==> src/rtl/servo_pkg.sv <==
// rtl/servo_pkg.sv - shared types and constants for the servo sequencer
package servo_pkg;

    // Sequencer states
    typedef enum logic [2:0] {
        ST_IDLE  = 3'd0,
        ST_FETCH = 3'd1,
        ST_LATCH = 3'd2,
        ST_HOLD  = 3'd3,
        ST_NEXT  = 3'd4,
        ST_END   = 3'd5
    } state_t;

    // MSB of each 8-bit field inside a ROM word
    localparam int S1_MSB = 31;
    localparam int S2_MSB = 23;
    localparam int S3_MSB = 15;
    localparam int T_MSB  = 7;

    // 20 ms at 50 MHz
    localparam int TICK_DIV_DEF = 1000000;

    // Extract the 8-bit field whose MSB sits at msb
    function automatic logic [7:0] field8(input logic [31:0] word, input int msb);
        return word[msb -: 8];
    endfunction

endpackage

==> src/rtl/divisor_20ms.sv <==
// rtl/divisor_20ms.sv - free-running 20 ms tick divider with synchronous clear
module divisor_20ms
    import servo_pkg::*;
#(
    parameter int TICK_DIV = TICK_DIV_DEF
) (
    input  logic CLK,
    input  logic RST,
    input  logic CLR,
    output logic TICK
);

    localparam int CW = (TICK_DIV > 1) ? $clog2(TICK_DIV) : 1;
    localparam logic [CW-1:0] CNT_LAST = CW'(TICK_DIV - 1);

    logic [CW-1:0] cnt_q;
    logic [CW-1:0] cnt_d;

    // Next count: wrap at TICK_DIV-1, forced to zero while cleared
    always_comb begin
        cnt_d = cnt_q + 1'b1;
        if (CLR || (cnt_q == CNT_LAST)) begin
            cnt_d = '0;
        end
    end

    // Count register
    always_ff @(posedge CLK) begin
        if (RST) begin
            cnt_q <= '0;
        end else begin
            cnt_q <= cnt_d;
        end
    end

    // Tick marks the last cycle of each time unit
    assign TICK = (cnt_q == CNT_LAST);

endmodule

==> src/rtl/secuenciador_servos.sv <==
// rtl/secuenciador_servos.sv - walks the servo-position ROM and holds each step's targets
module secuenciador_servos
    import servo_pkg::*;
#(
    parameter int TICK_DIV = TICK_DIV_DEF,
    parameter int LAST_POS = 11,
    parameter int ADDR_W   = 8
) (
    input  logic              CLK,
    input  logic              RST,
    input  logic              START,
    input  logic              LOOP,
    input  logic [31:0]       DATOS,
    output logic [ADDR_W-1:0] POS,
    output logic [7:0]        SERVO1,
    output logic [7:0]        SERVO2,
    output logic [7:0]        SERVO3,
    output logic              BUSY,
    output logic              DONE
);

    localparam logic [ADDR_W-1:0] LAST_ADDR = ADDR_W'(LAST_POS);

    state_t            state_q;
    logic [ADDR_W-1:0] pos_q;
    logic [7:0]        servo1_q;
    logic [7:0]        servo2_q;
    logic [7:0]        servo3_q;
    logic [7:0]        units_q;
    logic              busy_q;
    logic              done_q;

    logic       tick;
    logic       div_clr;
    logic [7:0] time_field;

    // The divider only runs inside HOLD, so every hold starts from a fresh count
    assign div_clr    = (state_q != ST_HOLD);
    assign time_field = field8(DATOS, T_MSB);

    divisor_20ms #(
        .TICK_DIV (TICK_DIV)
    ) u_divisor (
        .CLK  (CLK),
        .RST  (RST),
        .CLR  (div_clr),
        .TICK (tick)
    );

    // Sequencer FSM with registered outputs
    always_ff @(posedge CLK) begin
        if (RST) begin
            state_q  <= ST_IDLE;
            pos_q    <= '0;
            servo1_q <= '0;
            servo2_q <= '0;
            servo3_q <= '0;
            units_q  <= '0;
            busy_q   <= 1'b0;
            done_q   <= 1'b0;
        end else begin
            done_q <= 1'b0;
            case (state_q)
                ST_IDLE: begin
                    if (START) begin
                        pos_q   <= '0;
                        busy_q  <= 1'b1;
                        state_q <= ST_FETCH;
                    end
                end
                ST_FETCH: begin
                    // ROM registers POS on this edge
                    state_q <= ST_LATCH;
                end
                ST_LATCH: begin
                    // A zero time field marks the end of the programmed sequence
                    if (time_field == 8'd0) begin
                        state_q <= ST_END;
                    end else begin
                        servo1_q <= field8(DATOS, S1_MSB);
                        servo2_q <= field8(DATOS, S2_MSB);
                        servo3_q <= field8(DATOS, S3_MSB);
                        units_q  <= time_field;
                        state_q  <= ST_HOLD;
                    end
                end
                ST_HOLD: begin
                    if (tick) begin
                        units_q <= units_q - 8'd1;
                        if (units_q == 8'd1) begin
                            state_q <= ST_NEXT;
                        end
                    end
                end
                ST_NEXT: begin
                    if (pos_q == LAST_ADDR) begin
                        state_q <= ST_END;
                    end else begin
                        pos_q   <= pos_q + 1'b1;
                        state_q <= ST_FETCH;
                    end
                end
                ST_END: begin
                    if (LOOP) begin
                        pos_q   <= '0;
                        state_q <= ST_FETCH;
                    end else begin
                        done_q  <= 1'b1;
                        busy_q  <= 1'b0;
                        state_q <= ST_IDLE;
                    end
                end
                default: begin
                    busy_q  <= 1'b0;
                    state_q <= ST_IDLE;
                end
            endcase
        end
    end

    assign POS    = pos_q;
    assign SERVO1 = servo1_q;
    assign SERVO2 = servo2_q;
    assign SERVO3 = servo3_q;
    assign BUSY   = busy_q;
    assign DONE   = done_q;

endmodule

==> config.mk <==
export PLATFORM = asap7
export DESIGN_NAME = secuenciador_servos
export DESIGN_NICKNAME = d
export VERILOG_FILES = /design/src/rtl/servo_pkg.sv /design/src/rtl/divisor_20ms.sv /design/src/rtl/secuenciador_servos.sv
export SDC_FILE = /design/constraint.sdc
export NUM_CORES = 1
export LEC_CHECK = 0
export BUFFER_PORTS_ARGS = -buffer_cell BUFx2_ASAP7_75t_R
export CAP_MARGIN = 20
export CORE_AREA = 2.5 2.5 13.7 11.7
export CORNER = WC
export DETAILED_ROUTE_END_ITERATION = 8
export DIE_AREA = 0 0 16.2 14.2
export GPL_TIMING_DRIVEN = 1
export PLACE_DENSITY_LB_ADDON = 0.3
export REMOVE_ABC_BUFFERS = 1
export SETUP_SLACK_MARGIN = 2.0
export SLEW_MARGIN = 20
export SYNTH_ARGS = -nofsm -noshare
export SYNTH_HDL_FRONTEND = slang
export SYNTH_SLANG_ARGS = --single-unit
==> constraint.sdc <==
# times in ps, capacitances in fF
create_clock -name CLK -period 601 [get_ports CLK]
set_clock_uncertainty 20 [all_clocks]
set_input_delay 60.1 -clock CLK [delete_from_list [all_inputs] [get_ports CLK]]
set_output_delay 60.1 -clock CLK [all_outputs]
set_load 5 [all_outputs]
==> results of run 1 <==
stage by stage:
step	worst slack, ps	utilization	TNS [ps]	std cells
after CTS	99.5	0.565	0	521
after global placement	104	0.526	0	481
after global routing	81.3	0.565	0	521
after floorplan	-3.83	-	-11.5	341
after detailed placement	101	0.526	0	481
final	103	0.565	0	521
kinds of logic after synthesis:
logic type,share of synthesized area
AOI/OAI and AO/OA,0.227
buffers and inverters,0.129
xor gates and xnor gates,0.0395
and+or+nand+nor,0.215
DFF,0.389
repair_timing:
item,in CTS,in global routing
hold buffers,24,0
setup endpoints to repair,0,0
gates resized for setup,0,0
hold endpoints to repair,24,0
flip-flops by register name, summed over array words and instances (netlist names):
name and flops:
SERVO3 8, BUSY 1, state_q 3, units_q 8, SERVO1 8, SERVO2 8
u_divisor.cnt_q 20, POS 8, DONE 1
power breakdown:
group          total (mW)  switching (mW)  internal, mW  leakage [nW]
combinational      0.0581          0.0287        0.0289           533
clock              0.0722          0.0408        0.0314          28.5
sequential          0.116         0.00458         0.111           167
placed cells by master (no fill, tap or decap), drive strengths merged, types with 6 or more instances in the layout:
| master | n |
|---|---|
| DFFHQN | 65 |
| OR4 | 9 |
| OA211 | 29 |
| AND2 | 16 |
| OAI21 | 10 |
| OA21 | 10 |
| INV | 57 |
| BUF | 108 |
| AO21 | 33 |
| XOR2 | 9 |
| OR2 | 7 |
| OR5 | 7 |
| OR3 | 14 |
| NOR2 | 6 |
| AND3 | 25 |
| NAND2 | 19 |
worst max-delay path, stage by stage, from the launching register on:
cell	delay, ps
DFFHQNx1	98
OR5x1	81
BUFx2	51
OR4x1	87
OR3x1	60
XOR2x2	53
AND2x2	28
worst max-delay path by stage:
stage | start | to | slack, ps | cells past startpoint
6_report | u_divisor.cnt_q[2]$_SDFF_PP0_ | u_divisor.cnt_q[18]$_SDFF_PP0_ | 103 | 6
3_3_place_gp | DATOS[7] | state_q[2]$_SDFFE_PP0P_ | 104 | 7
3_5_place_dp | u_divisor.cnt_q[0]$_SDFF_PP0_ | u_divisor.cnt_q[18]$_SDFF_PP0_ | 101 | 6
4_1_cts | u_divisor.cnt_q[16]$_SDFF_PP0_ | units_q[6]$_SDFFE_PP0P_ | 99 | 5
2_1_floorplan | DATOS[7] | units_q[2]$_SDFFE_PP0P_ | -4 | 5
5_1_grt | state_q[2]$_SDFFE_PP0P_ | units_q[6]$_SDFFE_PP0P_ | 81 | 5
layer usage:
metal  track usage  part of all wire  wire length, µm
M2           0.126              0.43              429
M3          0.0958              0.43              431
M4          0.0192             0.087               88
M5          0.0204             0.056               56
M6               0                 0                0
M7               0                 0                0
cell type report:
type / instances / area [µm²] / area share
multi-input combinational: 223 / 23.5 / 0.419
sequential: 65 / 19.0 / 0.338
clock buffer: 10 / 1.12 / 0.0200
tap: 66 / 1.92 / 0.0343
clock inverter: 6 / 0.991 / 0.0177
inverter: 53 / 2.33 / 0.0416
timing repair buffer: 98 / 7.22 / 0.129
==> run summary, run 1 <==
GRT Util Overall - 0.0535
reg-to-reg endpoint - u_divisor.cnt_q[18]$_SDFF_PP0_
startpoint types - register
DIE WIDTH - 16.2 µm
Worst Hold Class - in2reg
Post-Synthesis Cell Area - 48.7 µm²
Yosys Warn Count - 1
ANT nets after route - 0
final hold vios - 0
cell taking the most area after synthesis - DFFHQNx1
clk buf depth - 2
status - finished clean
area grow syn2layout - 15.0%
filler instances - 505
via count - 3,480
top post-synthesis cells by area - DFFHQNx1 39%, OA211x2 6.9%, AO21x1 5.9%
share of layout cells above drive strength 1 - 0.420
Worst Hold Path EP - POS[5]$_SDFFE_PP0P_
Tot Pwr - 0.247 mW
Finish-stage setup viols - 0
Top Ports - 70
CTS tree - done
drt total wl - 1010 µm
Hold Path Stages - 2
GP Congestion - 0.567
global route overflow - 0
starting density of the core - 0.492
WS Path Type - reg2reg
Post-synth ARST share - 0
period utilisation layout - 0.829
Seq/Total Area, Yosys - 0.389
Worst Max-Slew Pin Slew - 199 ps
H-tree depth - 3
Max-slew headroom - 0.378
largest net degree at the start of global routing - 31
Yosys top cell area share - 0.389
design area - 56.0 µm²
count leader, synth - DFFHQNx1
fin. max-slew vios - 0
setup bufs post-CTS - 0
Die ar. - 230 µm²
WP data required - 651 ps
die height - 14.2 µm
Post-route DRC - 0
Worst Setup End Kind - register
Synth Instances - 388
R2R Setup Slk - 103 ps
Port Buffers - 69
nets@finish - 486
1st-iter DRT viols - 93
DR vias/cell - 6.68
Antenna Cells - 0
RSZ-0062 raised after global routing - false
area of placed instances - 52.2 µm²
prevailing post-synth register cell - DFFHQNx1
wire per inst - 1.93 µm
clk sinks - 65
clock latency on the worst-skew pair - 91 ps
Reg2Reg Depth - 6
RR Startpoint - u_divisor.cnt_q[2]$_SDFF_PP0_
FMAX - 2010 MHz
synthesis-stage register bit count - 65
core area - 99.1 µm²
Root Buffer - BUFx4
first-pass GRT wire length - 1610 µm
Reg clk slew, reported paths - 37 ps
min-delay src - RST
synth cell count leaders - 65 x DFFHQNx1, 53 x INVx1, 33 x AO21x1
PD cells - 4400 nW/µm²
max-cap violation count - 0
Hold Slack - 3.85 ps
Synth cell types - 30
Worst Path Arrival - 548 ps
cts bufs inserted - 9
DR pass1 iterations - 3
fin crit period - 498 ps
LEAKAGE - 729 nW
Max VDD drop - 0.00255 V
Crit Path Max Fanout - 8
Core Rows - 33
syn_area_per_cell - 0.126 µm²
number of global-route vias before repair - 3,288
DPL Wire Length - 730 µm
(Power assumes the default switching activity.)
==> run 2: changes to the inputs <==
Clock period 601 ps to 405 ps, I/O delays scaled along.
==> run summary, run 2 (synthesis gave the netlist of run 1 again) <==
drt total wl - 1190 µm
Die ar. - 230 µm²
share of layout cells above drive strength 1 - 0.526
Max-slew headroom - 0.571
WP data required - 453 ps
DR pass1 iterations - 4
max-cap violation count - 0
via count - 4,063
global route overflow - 0
DR vias/cell - 6.59
status - finished with violations
GRT Util Overall - 0.0593
nets@finish - 582
crit-path max cell delay - 89 ps
period utilisation layout - 1.12
PD cells - 6500 nW/µm²
Antenna Cells - 0
WL M3 - 539 µm
area grow syn2layout - 31.5%
clock latency on the worst-skew pair - 91 ps
Worst path top cell family by delay - simple AND/OR/NAND/NOR gates
Top Ports - 70
clk buf depth - 2
Biggest register - u_divisor.cnt_q
FMAX - 2210 MHz
FF+latch area - 19.0 µm²
number of flip-flops in the largest register - 20
commonest cells after routing, fill and taps aside - 174 x BUFx2, 65 x DFFHQNx1, 53 x INVx1, 33 x AO21x1, 30 x OA211x2
cts bufs inserted - 9
failing checks - negative setup slack
Worst Max-Slew Pin Slew - 137 ps
core area - 99.1 µm²
Reg clk slew, reported paths - 33 ps
Root Buffer - BUFx4
M2 WL - 466 µm
Worst Setup End Kind - register
startpoint types - register
Hold Slack - 4.44 ps
footprint of the multi-input gates - 23.8 µm²
DPL Wire Length - 823 µm
RSZ-0062 raised after global routing - true
wire per inst - 1.92 µm
Finish-stage setup viols - 30
fin worst setup slack - -46.8 ps
GP Congestion - 0.566
Worst Path Arrival - 499 ps
ANT nets after route - 0
most common cell after layout, fill and taps aside - BUFx2
WS Path Type - reg2reg
first-pass GRT wire length - 1770 µm
DR WL M4 - 126 µm
Port Buffers - 69
LEAKAGE - 909 nW
clk sinks - 65
Critical path buffers and inverters - 1
largest net degree at the start of global routing - 29
critical-path cell list - OR5x1 -> OR4x1 -> OR4x2 -> BUFx3 -> AO21x1 -> AOI221x1
Worst Hold Class - in2reg
DIE WIDTH - 16.2 µm
CTS tree - done
Max VDD drop - 0.00424 V
fin. max-slew vios - 0
Slowest cell on crit path - OR4x2
fin crit period - 452 ps
Post-route DRC - 0
die height - 14.2 µm
Crit Path Max Fanout - 7
1st-iter DRT viols - 74
filler instances - 495
setup TNS - -559 ps
starting density of the core - 0.492
Core Rows - 33
final hold vios - 0
H-tree depth - 3
number of global-route vias before repair - 3,575
==> run 2: cell types whose count changed in the layout (fill, tap and decap cells not counted), moves of 2 or more <==
cell and change:
BUFx2 +77, BUFx6f +4, BUFx24 +2, CKINVDCx5p33 -2, BUFx3 +14, INVx5 -2
==> run 2: power breakdown <==
group	internal, mW	switching [mW]	total [mW]
sequential	0.166	0.00455	0.170
combinational	0.0508	0.0487	0.100
clock	0.0921	0.0541	0.146
total	0.309	0.107	0.417
==> run 2: final timing paths <==
kind,cells past startpoint,slack [ps],to,from
setup / recovery,6,-47,units_q[7]$_SDFFE_PP0P_,u_divisor.cnt_q[3]$_SDFF_PP0_
hold / removal,3,4,SERVO2[7]$_SDFFE_PP0P_,DATOS[23]
setup reg to reg,6,-47,units_q[7]$_SDFFE_PP0P_,u_divisor.cnt_q[3]$_SDFF_PP0_
hold reg to reg,1,77,units_q[7]$_SDFFE_PP0P_,units_q[7]$_SDFFE_PP0P_
==> run 2: stage by stage <==
| step | cells | worst slack, ps | total power, mW | area (µm²) | utilization |
|---|---|---|---|---|---|
| 2_1_floorplan | 341 | -198 | 0.242 | 44.8 | - |
| 3_3_place_gp | 538 | -53.8 | 0.267 | 56.4 | 0.569 |
| 3_5_place_dp | 538 | -60.5 | 0.268 | 56.4 | 0.569 |
| 4_1_cts | 588 | -44.2 | 0.414 | 61.7 | 0.622 |
| 5_1_grt | 617 | -51.8 | 0.427 | 64.1 | 0.647 |
| 6_report | 617 | -46.8 | 0.417 | 64.1 | 0.647 |
==> run 2: tightest hold or removal path: cells and delay by family <==
kind            cells  cell delay, ps
buf+inv             2              49
compound gates      1              47
==> run 2: routing by layer <==
layer  vias up  track usage  part of all wire
M7           -            0                 0
M6           0            0                 0
M5           0       0.0168             0.045
M4          46       0.0236              0.11
M3         272        0.112              0.45
M2        2114        0.136              0.39
M1        1631            -                 -
==> run 2: area by class of cell <==
cell class	instances	area share
Timing Repair Buffer	193	0.229
Sequential cell	65	0.296
Clock buffer	15	0.0373
Multi-Input combinational cell	224	0.371
Clock inverter	1	0.00114
Inverter	53	0.0362
Tap cell	66	0.0300
==> run 2: timing repair <==
action,in CTS,in global routing
setup buffers,4,7
hold endpoints to repair,30,22
setup endpoints to repair,54,61
resized for setup,14,10
pin swaps,10,22
hold buffers,28,22
cloned,2,0
==> run 3: changes to the inputs <==
Settings changed: CTS_BUF_LIST set to BUFx8_ASAP7_75t_R, PLACE_DENSITY_LB_ADDON 0.3 to 0.12.
Clock period 405 ps to 560 ps, I/O delays scaled along.
==> run summary, run 3 (synthesis gave the netlist of run 1 again) <==
1st-iter DRT viols - 96
commonest cells after routing, fill and taps aside - 76 x BUFx2, 65 x DFFHQNx1, 54 x INVx1, 33 x AO21x1, 29 x OA211x2
PD cells - 5090 nW/µm²
DR vias/cell - 6.87
GP Congestion - 0.528
share of total power in combinational logic - 0.218
via count - 3,433
grt M3 use - 0.0786
share of layout cells above drive strength 1 - 0.387
R2R Setup Slk - 60 ps
number of global-route vias before repair - 3,027
Biggest register - u_divisor.cnt_q
Root Buffer - BUFx8
drt total wl - 999 µm
FMAX - 2000 MHz
Finish-stage setup viols - 0
clk sinks - 65
Worst Setup End Kind - register
switching share of total power - 0.275
DR pass1 iterations - 4
filler instances - 544
DIE WIDTH - 16.2 µm
cts bufs inserted - 9
final hold vios - 0
placed cell count - 484
Hold Slack - 10.4 ps
Max VDD drop - 0.00296 V
startpoint types - register
starting density of the core - 0.492
RR Startpoint - u_divisor.cnt_q[0]$_SDFF_PP0_
nets@finish - 465
Reg2Reg Depth - 5
Post-route DRC - 0
WS Path Type - reg2reg
GRT Util Overall - 0.0526
Port Buffers - 69
clk buf depth - 2
Max-slew headroom - 0.385
global route overflow - 0
clock share of power - 0.329
max-cap violation count - 0
M2 usage - 0.134
post-CTS sizing - 0
most common cell after layout, fill and taps aside - BUFx2
fin crit period - 500 ps
core area - 99.1 µm²
Worst Path Arrival - 535 ps
reg-to-reg endpoint - units_q[6]$_SDFFE_PP0P_
LEAKAGE - 719 nW
CTS tree - done
setup bufs post-CTS - 0
NetSw - 0.0763 mW
first-pass GRT wire length - 1550 µm
Power Internal - 0.200 mW
Worst Hold Path EP - SERVO2[4]$_SDFFE_PP0P_
GR peak layer - M2
largest net degree at the start of global routing - 27
fin. max-slew vios - 0
Antenna Cells - 0
RSZ-0062 raised after global routing - false
Worst Max-Slew Pin Slew - 197 ps
Tot Pwr - 0.277 mW
WP data required - 595 ps
wire per inst - 2.00 µm
die height - 14.2 µm
ANT nets after route - 0
Die ar. - 230 µm²
H-tree depth - 3
status - finished clean
Top Ports - 70
DPL Wire Length - 753 µm
Hold Path Stages - 2
Finished Layout Cells - 500
number of flip-flops in the largest register - 20
M4 GRT Util - 0.0281
Core Rows - 33
Reg clk slew, reported paths - 23 ps
CTS hold repair buffers - 0
min-delay src - DATOS[20]
Crit Path Max Fanout - 9
area grow syn2layout - 11.8%
Sequential Power Share - 0.453
final cell utilization of the core - 0.550
clock latency on the worst-skew pair - 75 ps
period utilisation layout - 0.893
fin worst setup slack - 60.2 ps
Place WS - 57.2 ps
Worst Hold Class - in2reg
-- run 3: changes by cell type in the layout (fill, tap and decap cells not counted), sizes merged --
| cell | change |
|---|---|
| OA211 | -1 |
| BUF | -121 |
| INV | +5 |
-- run 3: worst max-delay path, cell delays in order, from the launching register on --
cell and delay [ps]:
DFFHQNx1 101, OR5x1 91, OR4x1 60, OR4x1 99, NAND2x2 57, OA211x2 52
-- run 3: stage by stage --
step | TNS (ps) | area [µm²]
detailed placement | 0 | 52.4
finish | 0 | 54.5
global placement | 0 | 52.4
global route | 0 | 54.5
CTS | 0 | 54.5
floorplan | -452 | 44.8
-- run 3: layout make-up --
cell class / count / area (µm²) / area share
tap: 66 / 1.92 / 0.0353
multi-input combinational: 223 / 23.5 / 0.431
inverter: 53 / 2.32 / 0.0425
clock inverter: 6 / 0.408 / 0.00749
clock buffer: 10 / 1.75 / 0.0321
timing repair buffer: 77 / 5.66 / 0.104
sequential: 65 / 19.0 / 0.348
-- run 3: worst max-delay path by stage --
stage | startpoint | depth (start not counted) | slack (ps) | end
3_3_place_gp | u_divisor.cnt_q[0]$_SDFF_PP0_ | 5 | 59 | units_q[2]$_SDFFE_PP0P_
6_report | u_divisor.cnt_q[0]$_SDFF_PP0_ | 5 | 60 | units_q[6]$_SDFFE_PP0P_
5_1_grt | u_divisor.cnt_q[0]$_SDFF_PP0_ | 5 | 48 | units_q[6]$_SDFFE_PP0P_
3_5_place_dp | u_divisor.cnt_q[0]$_SDFF_PP0_ | 5 | 57 | units_q[2]$_SDFFE_PP0P_
2_1_floorplan | state_q[1]$_SDFFE_PP0P_ | 5 | -43 | units_q[2]$_SDFFE_PP0P_
4_1_cts | u_divisor.cnt_q[0]$_SDFF_PP0_ | 5 | 61 | units_q[6]$_SDFFE_PP0P_
-- run 3: power by group through the flow --
stage / registers (mW) / clock network [mW] / logic [mW]
after floorplan: 0.129 / 0 / 0.0463
after global placement: 0.129 / 0 / 0.0603
after detailed placement: 0.129 / 0 / 0.0607
after CTS: 0.125 / 0.0929 / 0.0609
after global routing: 0.126 / 0.0968 / 0.0636
final: 0.126 / 0.0913 / 0.0605
-- run 3: routing by layer --
| metal | up-vias | wire, µm |
|---|---|---|
| M7 | - | 0 |
| M6 | 0 | 0 |
| M5 | 0 | 44 |
| M4 | 33 | 115 |
| M3 | 183 | 368 |
| M2 | 1823 | 470 |
| M1 | 1394 | - |
